==> config.mk <==
export PLATFORM = asap7
export DESIGN_NAME = vr_completer_fifo_flat
export DESIGN_NICKNAME = d
export VERILOG_FILES = /design/src/rtl/vr_completer_fifo_if.sv /design/src/rtl/vr_completer_fifo.sv /design/src/flat_wrapper.sv
export SDC_FILE = /design/constraint.sdc
export NUM_CORES = 1
export LEC_CHECK = 0
export BUFFER_PORTS_ARGS = -buffer_cell BUFx2_ASAP7_75t_R
export CAP_MARGIN = 10
export CORE_MARGIN = 3
export CORE_UTILIZATION = 45
export CORNER = BC
export DETAILED_ROUTE_END_ITERATION = 10
export PLACE_DENSITY = 0.67
export SETUP_SLACK_MARGIN = 10.0
export SKIP_CTS_REPAIR_TIMING = 1
export SLEW_MARGIN = 20
export SYNTH_ARGS = -nofsm -noshare
export SYNTH_HDL_FRONTEND = slang
export SYNTH_SLANG_ARGS = --single-unit
==> constraint.sdc <==
# times in ps, capacitances in fF
create_clock -name clk -period 187 [get_ports clk]
set_input_delay 37.4 -clock clk [delete_from_list [all_inputs] [get_ports clk]]
set_output_delay 37.4 -clock clk [all_outputs]
set_load 1 [all_outputs]
==> src/rtl/vr_completer_fifo_if.sv <==
// Valid/ready link bundle between the requester, the completer FIFO and its sink.
// Carries both handshakes plus the completer's occupancy and delivery counters.
// Ports: master = requester/sink side (testbench), slave = completer side.
interface vr_completer_fifo_if #(
  parameter int DSIZE = 4,
  parameter int DEPTH = 4,
  parameter int CW    = $clog2(DEPTH) + 1
);
  logic             in_valid;
  logic [DSIZE-1:0] in_data;
  logic             in_ready;
  logic             out_valid;
  logic [DSIZE-1:0] out_data;
  logic             out_ready;
  logic [CW-1:0]    count;
  logic [7:0]       xfer_cnt;

  modport master (
    output in_valid, in_data, out_ready,
    input  in_ready, out_valid, out_data, count, xfer_cnt
  );

  modport slave (
    input  in_valid, in_data, out_ready,
    output in_ready, out_valid, out_data, count, xfer_cnt
  );
endinterface

==> src/rtl/vr_completer_fifo.sv <==
// Purpose: completer stage, buffers requester words in a DEPTH-entry circular FIFO.
// Latency: a word pushed at edge N is visible on out_data in the cycle after N.
// Backpressure: in_ready drops while full (no push-through on pop); sink may stall freely.
//
// Ports:
//   clk  - single clock, rising edge
//   rst  - asynchronous active-high reset (clears pointers and counters, not memory)
//   bus  - slave modport: in_valid/in_data/in_ready (requester side),
//          out_valid/out_data/out_ready (sink side), count, xfer_cnt (monitoring)
module vr_completer_fifo #(
  parameter int DSIZE = 4,
  parameter int DEPTH = 4,
  parameter int CW    = $clog2(DEPTH) + 1
) (
  input  logic                 clk,
  input  logic                 rst,
  vr_completer_fifo_if.slave   bus
);
  localparam int AW = $clog2(DEPTH);

  logic [DSIZE-1:0] mem_q [DEPTH];
  logic [AW-1:0]    wr_ptr_q, wr_ptr_d;
  logic [AW-1:0]    rd_ptr_q, rd_ptr_d;
  logic [CW-1:0]    count_q, count_d;
  logic [7:0]       xfer_cnt_q, xfer_cnt_d;

  logic in_rdy;
  logic out_vld;
  logic push;
  logic pop;

  // Both flags come from the registered count only, so neither handshake
  // has a combinational path back from the other side's valid/ready.
  assign in_rdy  = (count_q != CW'(DEPTH));
  assign out_vld = (count_q != '0);

  assign push = bus.in_valid && in_rdy;
  assign pop  = out_vld && bus.out_ready;

  always_comb begin
    // DEPTH is a power of two, so plain AW-bit increment wraps modulo DEPTH.
    wr_ptr_d   = wr_ptr_q + AW'(push);
    rd_ptr_d   = rd_ptr_q + AW'(pop);
    count_d    = count_q;
    xfer_cnt_d = xfer_cnt_q;
    case ({push, pop})
      2'b10:   count_d = count_q + CW'(1);
      2'b01:   count_d = count_q - CW'(1);
      default: count_d = count_q;
    endcase
    if (pop && (xfer_cnt_q != 8'hFF)) begin
      xfer_cnt_d = xfer_cnt_q + 8'd1;
    end
  end

  always_ff @(posedge clk or posedge rst) begin
    if (rst) begin
      wr_ptr_q   <= '0;
      rd_ptr_q   <= '0;
      count_q    <= '0;
      xfer_cnt_q <= '0;
    end else begin
      wr_ptr_q   <= wr_ptr_d;
      rd_ptr_q   <= rd_ptr_d;
      count_q    <= count_d;
      xfer_cnt_q <= xfer_cnt_d;
    end
  end

  // Storage is deliberately left out of reset; stale entries are unreachable
  // once the pointers and count are cleared.
  always_ff @(posedge clk) begin
    if (push) begin
      mem_q[wr_ptr_q] <= bus.in_data;
    end
  end

  assign bus.in_ready  = in_rdy;
  assign bus.out_valid = out_vld;
  assign bus.out_data  = mem_q[rd_ptr_q];
  assign bus.count     = count_q;
  assign bus.xfer_cnt  = xfer_cnt_q;
endmodule

==> src/flat_wrapper.sv <==
// flat-port wrapper written by rule: the top's interface ports become plain ports
module vr_completer_fifo_flat 
#(
  parameter int DSIZE = 4,
  parameter int DEPTH = 4,
  parameter int CW    = $clog2(DEPTH) + 1
)
  (clk, rst, bus_in_valid, bus_in_data, bus_out_ready, bus_in_ready, bus_out_valid, bus_out_data, bus_count, bus_xfer_cnt);
  vr_completer_fifo_if #(.DSIZE(DSIZE), .DEPTH(DEPTH), .CW(CW)) bus_i ();
  input  logic clk;
  input  logic rst;
  input wire logic [$bits(bus_i.in_valid)-1:0] bus_in_valid;
  input wire logic [$bits(bus_i.in_data)-1:0] bus_in_data;
  input wire logic [$bits(bus_i.out_ready)-1:0] bus_out_ready;
  output wire logic [$bits(bus_i.in_ready)-1:0] bus_in_ready;
  output wire logic [$bits(bus_i.out_valid)-1:0] bus_out_valid;
  output wire logic [$bits(bus_i.out_data)-1:0] bus_out_data;
  output wire logic [$bits(bus_i.count)-1:0] bus_count;
  output wire logic [$bits(bus_i.xfer_cnt)-1:0] bus_xfer_cnt;
  assign bus_i.in_valid = bus_in_valid;
  assign bus_i.in_data = bus_in_data;
  assign bus_i.out_ready = bus_out_ready;
  assign bus_in_ready = bus_i.in_ready;
  assign bus_out_valid = bus_i.out_valid;
  assign bus_out_data = bus_i.out_data;
  assign bus_count = bus_i.count;
  assign bus_xfer_cnt = bus_i.xfer_cnt;
  vr_completer_fifo #(.DSIZE(DSIZE), .DEPTH(DEPTH), .CW(CW)) u_core (.clk(clk), .rst(rst), .bus(bus_i));
endmodule
==> run_results.csv, run 1 <==
group,metric,value,unit
final_layout,diodes,0,
synth,synthArstFlopShare,0.4839,
pwr,pwr_density_cell,54750,nW/um2
drt,drcViolationCount,0,
timing,fin_crit,209.0,ps
placed_design,dp_cells,267,
synth,ys_ff_latch,31,
pwr,pwr-share-clk,0.105,
run_status,violations,"negative setup slack",
final_layout,regArea,10.35,um2
setup_path,cp_slowest_stage_delay,50,ps
synth,syn_avg_cell_area,0.1301,um2
clock_network,cts_tree,"built",
drt,drt-total-wl,467,um
clock_network,path_clk_slew,20,ps
final_layout,final_common_cell,"INVx1",
grt,grt_pass1_vias,1527,
synth,yosys_warnings,1,
pwr,peakVddDrop,8301,uV
grt,grt_max_degree,17,
clock_network,cts_max_path_buffers,2,
timing,slew_violations,0,
drt,wl_m2,176,um
grt,grt.total_usage,0.03225,
clock_network,h-tree-depth,2,
setup_path,worst_setup_path_start_kind,"flip-flop",
pwr,pwr-share-comb,0.546,
synth,synthCells,180,
synth,synth.distinct_cells,27,
pwr,switching_power,554.9,uW
final_layout,final_cells,284,
drt,route.m3.wl,215,um
placed_design,pre_cts_slack,17.22,ps
timing,max-slew-margin-rel,0.6863,
final_layout,nNetsFinal,241,
clock_network,numCtsBuffers,5,
final_layout,fillerInstances,289,
die,design.core.area,48.48,um2
timing,tns,-84.69,ps
setup_path,path_cells,"BUFx6f -> NAND2x1 -> OA211x2 -> AO21x1 -> BUFx3",
flow_run,drv_cap,0,
timing,layout_setup_ws,-22.00,ps
timing,clock.fmax,4.785,GHz
final_layout,layout-drive-gt1-share,0.3632,
clock_network,clock_latency,37,ps
placed_design,io_buffers,24,
grt,grt_pass1_wl,727,um
setup_path,arrival,172,ps
timing,post-route-period-util,1.118,
die,die_x,13.21,um
setup_path,endpoint_kind,"primary output",
drt,drtPass1Iterations,2,
placed_design,hpwl,371.2,um
timing,setup_viol,4,
synth,ys_seq_area_frac,0.4421,
timing,finalClockSkew,3.353,ps
drt,ant_nets,0,
die,rows,25,
run_status,outcome,"finished with violations",
die,die_y,13.21,um
setup_path,critPathKind,"flip-flop to primary output",
setup_path,cp_max_fo,16,
timing,tightest_slew,100.4,ps
pwr,power_frac_seq,0.349,
pwr,total_power,1.591,mW
die,ioPinCount,25,
final_layout,layout_common_cells,"INVx1, BUFx2, AO21x1",
synth,netlist_area,23.42,um2
pwr,leakage,16.39,nW
drt,via_per_inst,5.923,
setup_path,crit_buf_inv,2,
timing,rsz0062_at_grt,"yes",
placed_design,finalWeightedCongestion,0.5095,
grt,grt.overflow.total,0,
pwr,switching_share,0.3488,
drt,routedWlPerCell,1.644,um
setup_path,required,150,ps
final_layout,areaGrowthSynthToFinish,24.10,%
die,initial_core_util,0.4830,
clock_network,cts_sinks,31,
setup_path,critPathSlowestCell,"DFFASRHQNx1",
synth,synth_top_flop_cell,"DFFHQNx1",
timing,hold_viol_final,0,
final_layout,multi_input_area,10.95,um2
drt,detail_route.iter0.violations,30,
drt,wl_m4,54,um
min_path,min_path_type,"input pin to flip-flop",
pwr,internal_power,1.036,mW
setup_path,crit_family,"flip-flops",
drt,route.vias.total,1682,
die,dieArea,174.6,um2
clock_network,cts_root_buf,"BUFx2",
==> registers in the layout, summed over array words and instances (netlist names) <==
signal               cells
u_core.rd_ptr_q          2
u_core.bus.xfer_cnt      8
u_core.bus.count         3
u_core.mem_q            16
u_core.wr_ptr_q          2
==> area by class of cell <==
cell class	instances	area share
multi-input combinational	108	0.3768
sequential	31	0.3562
timing repair buffer	41	0.1189
tap	50	0.05018
inverter	31	0.04967
clock buffer	8	0.02559
tie	15	0.02258
==> synth_stat cells (2+ instances only) <==
| cell | number | area, um2 |
|---|---|---|
| AND3x1 | 10 | 0.8748 |
| AO21x1 | 23 | 2.012 |
| BUFx2 | 7 | 0.5103 |
| BUFx3 | 2 | 0.1750 |
| DFFASRHQNx1 | 15 | 5.686 |
| DFFHQNx1 | 16 | 4.666 |
| INVx1 | 30 | 1.312 |
| NAND2x1 | 14 | 1.225 |
| NOR2x1 | 13 | 1.137 |
| OA211x2 | 8 | 0.9331 |
| OA21x2 | 8 | 0.8165 |
| OAI21x1 | 3 | 0.3499 |
| OR2x2 | 4 | 0.3499 |
| OR3x1 | 5 | 0.4374 |
| OR4x1 | 5 | 0.5103 |
| XNOR2x2 | 6 | 0.9623 |
==> final timing paths <==
path / from / to / slack (ps) / cells past startpoint
max: u_core.rd_ptr_q[0] / bus_out_data[0] / -22 / 5
min reg2reg: u_core.bus.xfer_cnt[3] / u_core.bus.xfer_cnt[3] / 41 / 1
max in group asynchronous: rst / u_core.wr_ptr_q[1] / 146 / 2
min: bus_in_data[3] / u_core.mem_q[0][3] / 18 / 2
max reg2reg: u_core.bus.count[0] / u_core.bus.xfer_cnt[5] / 16 / 5
min in group asynchronous: rst / u_core.rd_ptr_q[1] / 19 / 2
==> through the flow <==
stage	utilization	cell area [um2]	hold WS, ps
2_1_floorplan	-	24.03	38.85
3_3_place_gp	0.5633	27.31	40.75
3_5_place_dp	0.5633	27.31	40.72
4_1_cts	0.5786	28.05	16.48
5_1_grt	0.5994	29.06	14.56
6_report	0.5994	29.06	17.60
==> power by group through the flow <==
| stage | clock [mW] | combinational, mW | sequential, mW |
|---|---|---|---|
| detailed placement | 0 | 0.785 | 0.568 |
| global placement | 0 | 0.774 | 0.566 |
| floorplan | 0 | 0.618 | 0.560 |
| CTS | 0.168 | 0.788 | 0.559 |
| finish | 0.166 | 0.869 | 0.555 |
| global route | 0.177 | 0.916 | 0.565 |
==> per-layer routing <==
layer / track usage / share of wire
M2: 0.06627 / 0.38
M3: 0.05744 / 0.46
M4: 0.02192 / 0.12
M5: 0.01274 / 0.045
M6: 0 / 0
M7: 0 / 0
==> logic make-up after synthesis <==
group / count (synthesis) / synth area share
AO/OA/AOI/OAI: 44 / 0.1893
AND/OR/NAND/NOR: 56 / 0.2229
other: 1 / 0.001868
flip-flops: 31 / 0.4421
XOR/XNOR: 8 / 0.05542
buffers and inverters: 40 / 0.08842
Power figures use the tool's default switching activity.
==> inputs of run 2 (changes only) <==
- SKIP_CTS_REPAIR_TIMING: 1 -> default
==> run 2 against run 1 <==
The flow still finishes with violations (negative setup slack); count of clock-buffer cells in the layout stayed put; via count is 0.77% lower; fmax is 2.4% higher; sequential power hardly changed; cell area is 0.70% lower; register-to-register slack worse by 2 ps; die area stayed put; worst setup slack better by 4.9 ps; sequential cell count stayed put; routed wire length is 1.5% lower; critical path type unchanged; largest cell class unchanged.
==> run_results.csv, run 2 (synthesis gave the netlist of run 1 again) <==
group,metric,value,unit
run_status,outcome,"finished with violations",
run_status,violations,"negative setup slack",
pwr,total_power,1.574,mW
clock_network,clock_latency,37,ps
timing,rsz0062_at_grt,"yes",
flow_run,drv_cap,0,
final_layout,areaGrowthSynthToFinish,23.23,%
grt,grt_max_degree,17,
final_layout,layout_common_cells,"INVx1, BUFx2, AO21x1",
setup_path,cp_max_fo,16,
min_path,min_path_type,"input pin to flip-flop",
clock_network,cts_tree,"built",
setup_path,endpoint_kind,"primary output",
die,initial_core_util,0.4830,
setup_path,worst_setup_path_start_kind,"flip-flop",
final_layout,final_cells,282,
pwr,leakage,16.20,nW
die,rows,25,
drt,drtPass1Iterations,3,
timing,setup_viol,4,
timing,fin_crit,204.1,ps
setup_path,r2r_slack,14,ps
drt,ant_nets,0,
final_layout,nNetsFinal,239,
clock_network,path_clk_slew,20,ps
placed_design,finalWeightedCongestion,0.5095,
die,design.core.area,48.48,um2
clock_network,cts_sinks,31,
final_layout,largest_reg_flops,16,
drt,routedWlPerCell,1.631,um
grt,grt_pass1_wl,742,um
setup_path,required,150,ps
final_layout,fillerInstances,288,
setup_path,critPathKind,"flip-flop to primary output",
drt,drcViolationCount,0,
placed_design,hpwl,371.2,um
timing,finalClockSkew,3.144,ps
timing,max-slew-margin-rel,0.6909,
placed_design,pre_cts_slack,17.22,ps
drt,drt-total-wl,460,um
setup_path,arrival,167,ps
final_layout,layout-drive-gt1-share,0.3578,
timing,post-route-period-util,1.091,
drt,detail_route.iter0.violations,21,
timing,clock.fmax,4.900,GHz
pwr,pwr_density_cell,54540,nW/um2
drt,route.vias.total,1669,
grt,grt_pass1_vias,1559,
clock_network,numCtsBuffers,5,
drt,via_per_inst,5.918,
clock_network,cts_max_path_buffers,2,
timing,tightest_slew,98.90,ps
placed_design,dp_cells,267,
die,die_y,13.21,um
die,dieArea,174.6,um2
die,ioPinCount,25,
grt,grt.total_usage,0.03268,
die,die_x,13.21,um
final_layout,final_common_cell,"INVx1",
timing,holdWs,17.64,ps
final_layout,diodes,0,
timing,layout_setup_ws,-17.10,ps
clock_network,h-tree-depth,2,
timing,tns,-67.97,ps
clock_network,cts_root_buf,"BUFx2",
grt,grt.overflow.total,0,
final_layout,largest-register,"u_core.mem_q",
placed_design,io_buffers,24,
timing,hold_viol_final,0,
pwr,peakVddDrop,8217,uV
timing,slew_violations,0,
-- run 2: changes by cell type in the layout (fill, tap and decap cells not counted) --
cell	previous run	this run
BUFx3	22	19
BUFx2	24	25
INVx2	1	2
INVx3	1	0
-- run 2: per-layer routing --
layer,up-vias,routed length (um),track usage
M7,-,0,0
M3,75,210,0.05879
M5,4,22,0.01274
M1,666,-,-
M2,900,175,0.06685
M4,24,51,0.02192
M6,0,0,0
-- run 2: per-stage QoR --
stage	utilization	area, um2
6_report	0.5952	28.85
5_1_grt	0.5952	28.85
4_1_cts	0.5889	28.55
3_5_place_dp	0.5633	27.31
3_3_place_gp	0.5633	27.31
2_1_floorplan	-	24.03
-- run 2: power by group --
| group | internal (mW) | switching (mW) |
|---|---|---|
| Combinational | 0.484 | 0.369 |
| Clock | 0.0853 | 0.0811 |
| Sequential | 0.454 | 0.0998 |
-- run 2: path summary, 6_finish.rpt --
kind	from	to	cells past startpoint
max reg2reg	u_core.bus.count[0]	u_core.bus.xfer_cnt[5]	5
min in group asynchronous	rst	u_core.rd_ptr_q[1]	2
min reg2reg	u_core.bus.xfer_cnt[3]	u_core.bus.xfer_cnt[3]	1
max in group asynchronous	rst	u_core.wr_ptr_q[1]	2
max	u_core.rd_ptr_q[0]	bus_out_data[0]	5
min	bus_in_data[3]	u_core.mem_q[0][3]	2
-- run 2: critical path, stage by stage (launching register included) --
cell and delay (ps):
DFFASRHQNx1 48, BUFx6f 21, NAND2x1 7, OA211x2 25, AO21x1 16, BUFx3 13
-- run 2: layout make-up --
| cell class | count | area, um2 | share of cell area |
|---|---|---|---|
| Tie cell | 15 | 0.6561 | 0.02274 |
| Timing Repair Buffer | 39 | 3.266 | 0.1132 |
| Tap cell | 50 | 1.458 | 0.05053 |
| Inverter | 31 | 1.429 | 0.04952 |
| Sequential cell | 31 | 10.35 | 0.3588 |
| Clock buffer | 8 | 0.7436 | 0.02577 |
| Multi-Input combinational cell | 108 | 10.95 | 0.3795 |
-- run 2: timing repair --
| item | in CTS | in global routing |
|---|---|---|
| hold buffers | 0 | 0 |
| pin swaps | 2 | 6 |
| setup buffers | 5 | 2 |
| cloned | 0 | 0 |
| resized for setup | 4 | 6 |
| setup endpoints to repair | 7 | 8 |
==> inputs of run 3 (changes only) <==
- clock period: 187 -> 254 ps (I/O delays scaled with it)
==> run 3 against run 2 <==
The run now ends clean; count of clock-buffer cells in the layout did not move; clock skew rose by 0.23 ps; register-to-register slack improved by 61 ps; largest cell class unchanged; first-iteration DRC count rose by 90%; sequential cell count did not move.
==> run_results.csv, run 3 (synthesis gave the netlist of run 1 again) <==
group,metric,value,unit
run_status,outcome,"finished, final reports clean",
setup_path,worst_setup_path_start_kind,"flip-flop",
clock_network,clock_latency,38,ps
timing,tightest_slew,97.78,ps
timing,finalClockSkew,3.379,ps
min_path,min_path_type,"input pin to flip-flop",
timing,hold_viol_final,0,
clock_network,h-tree-depth,2,
setup_path,cp_max_fo,18,
clock_network,cts_setup_buffers,0,
pwr,total_power,1.126,mW
clock_network,cts_sinks,31,
setup_path,crit_buf_inv,2,
setup_path,worstSetupStartpoint,"u_core.rd_ptr_q[0]",
clock_network,cts_max_path_buffers,2,
clock_network,numCtsBuffers,5,
grt,m2_usage,0.06136,
grt,use_m4,0.02215,
placed_design,io_buffers,24,
clock_network,path_clk_slew,22,ps
drt,drtPass1Iterations,3,
timing,max-slew-margin-rel,0.6944,
placed_design,finalWeightedCongestion,0.5328,
setup_path,path_cells,"BUFx3 -> NAND2x1 -> OA211x2 -> AO21x1 -> BUFx2",
setup_path,critPathKind,"flip-flop to primary output",
setup_path,reg2reg_from,"u_core.bus.xfer_cnt[0]",
clock_network,ctsHoldBuffers,0,
setup_path,crit_family,"compound AO/OA/AOI/OAI gates",
final_layout,final_common_cell,"INVx1",
drt,ant_nets,0,
drt,drt-total-wl,458,um
clock_network,postCtsResizedCells,0,
timing,clock.fmax,4.477,GHz
drt,wl_m2,173,um
grt,grt_pass1_wl,718,um
die,die_x,13.21,um
setup_path,arrival,173,ps
die,rows,25,
final_layout,largest_reg_flops,16,
drt,route.vias.total,1565,
drt,routedWlPerCell,1.709,um
timing,setup_viol,0,
final_layout,layout_common_cells,"INVx1, BUFx2, AO21x1",
setup_path,cp_slowest_stage_delay,42,ps
flow_run,drv_cap,0,
drt,via_per_inst,5.840,
pwr,pwr_density_cell,40630,nW/um2
grt,grt_use_m3,0.05947,
drt,drcViolationCount,0,
final_layout,largest-register,"u_core.mem_q",
drt,detail_route.iter0.violations,40,
setup_path,critPathSlowestCell,"DFFASRHQNx1",
clock_network,cts_tree,"built",
drt,wl_m4,48,um
final_layout,nNetsFinal,225,
setup_path,required,203,ps
timing,fin_crit,223.4,ps
die,die_y,13.21,um
grt,grt.overflow.total,0,
pwr,peakVddDrop,7013,uV
drt,route.m3.wl,213,um
final_layout,layout-drive-gt1-share,0.3073,
grt,grt.total_usage,0.03186,
grt,grt_max_degree,19,
timing,tns,0,ps
placed_design,hpwl,366.8,um
min_path,hold_start,"bus_in_data[0]",
die,dieArea,174.6,um2
final_layout,areaGrowthSynthToFinish,18.31,%
grt,gr-max-usage-layer,"M2",
die,ioPinCount,25,
timing,post-route-period-util,0.8794,
final_layout,diodes,0,
setup_path,endpoint_kind,"primary output",
die,initial_core_util,0.4830,
grt,grt_pass1_vias,1483,
final_layout,finalInstanceArea,27.70,um2
timing,slew_violations,0,
timing,rsz0062_at_grt,"no",
pwr,leakage,15.08,nW
clock_network,cts_root_buf,"BUFx2",
die,design.core.area,48.48,um2
placed_design,placement.cell_area,26.64,um2
## run 3: changes by cell type in the layout (fill, tap and decap cells not counted), sizes merged
cell and delta:
BUF -14
## run 3: worst paths after layout
path	endpoint	slack [ps]	cells past startpoint
max in group asynchronous	u_core.bus.xfer_cnt[7]	203	2
min in group asynchronous	u_core.bus.xfer_cnt[3]	32	2
max reg2reg	u_core.bus.xfer_cnt[7]	75	4
min reg2reg	u_core.bus.xfer_cnt[3]	42	1
min	u_core.mem_q[3][0]	30	2
max	bus_out_data[2]	31	5
## run 3: layer usage
metal | share of wire | vias up
M1 | - | 638
M2 | 0.38 | 857
M3 | 0.47 | 51
M4 | 0.10 | 19
M5 | 0.048 | 0
M6 | 0 | 0
M7 | 0 | -
## run 3: area by class of cell
cell class	count	area [um2]
tie	15	0.6561
tap	50	1.458
multi-input combinational	108	10.95
sequential	31	10.35
inverter	31	1.385
timing repair buffer	25	1.837
clock buffer	8	1.064
fill	266	20.78
## run 3: through the flow
step	util	cells	hold slack [ps]	setup slack [ps]
after floorplan	-	194	38.85	74.50
after global placement	0.5495	260	40.33	76.44
after global routing	0.5714	268	27.93	22.11
after detailed placement	0.5495	260	41.16	72.80
after CTS	0.5714	268	29.91	28.92
final	0.5714	268	30.49	30.64
## run 3: report_power, final
| part | switching [mW] | internal [mW] | total [mW] |
|---|---|---|---|
| combinational | 0.229 | 0.291 | 0.521 |
| clock | 0.0645 | 0.106 | 0.170 |
| sequential | 0.0999 | 0.334 | 0.434 |
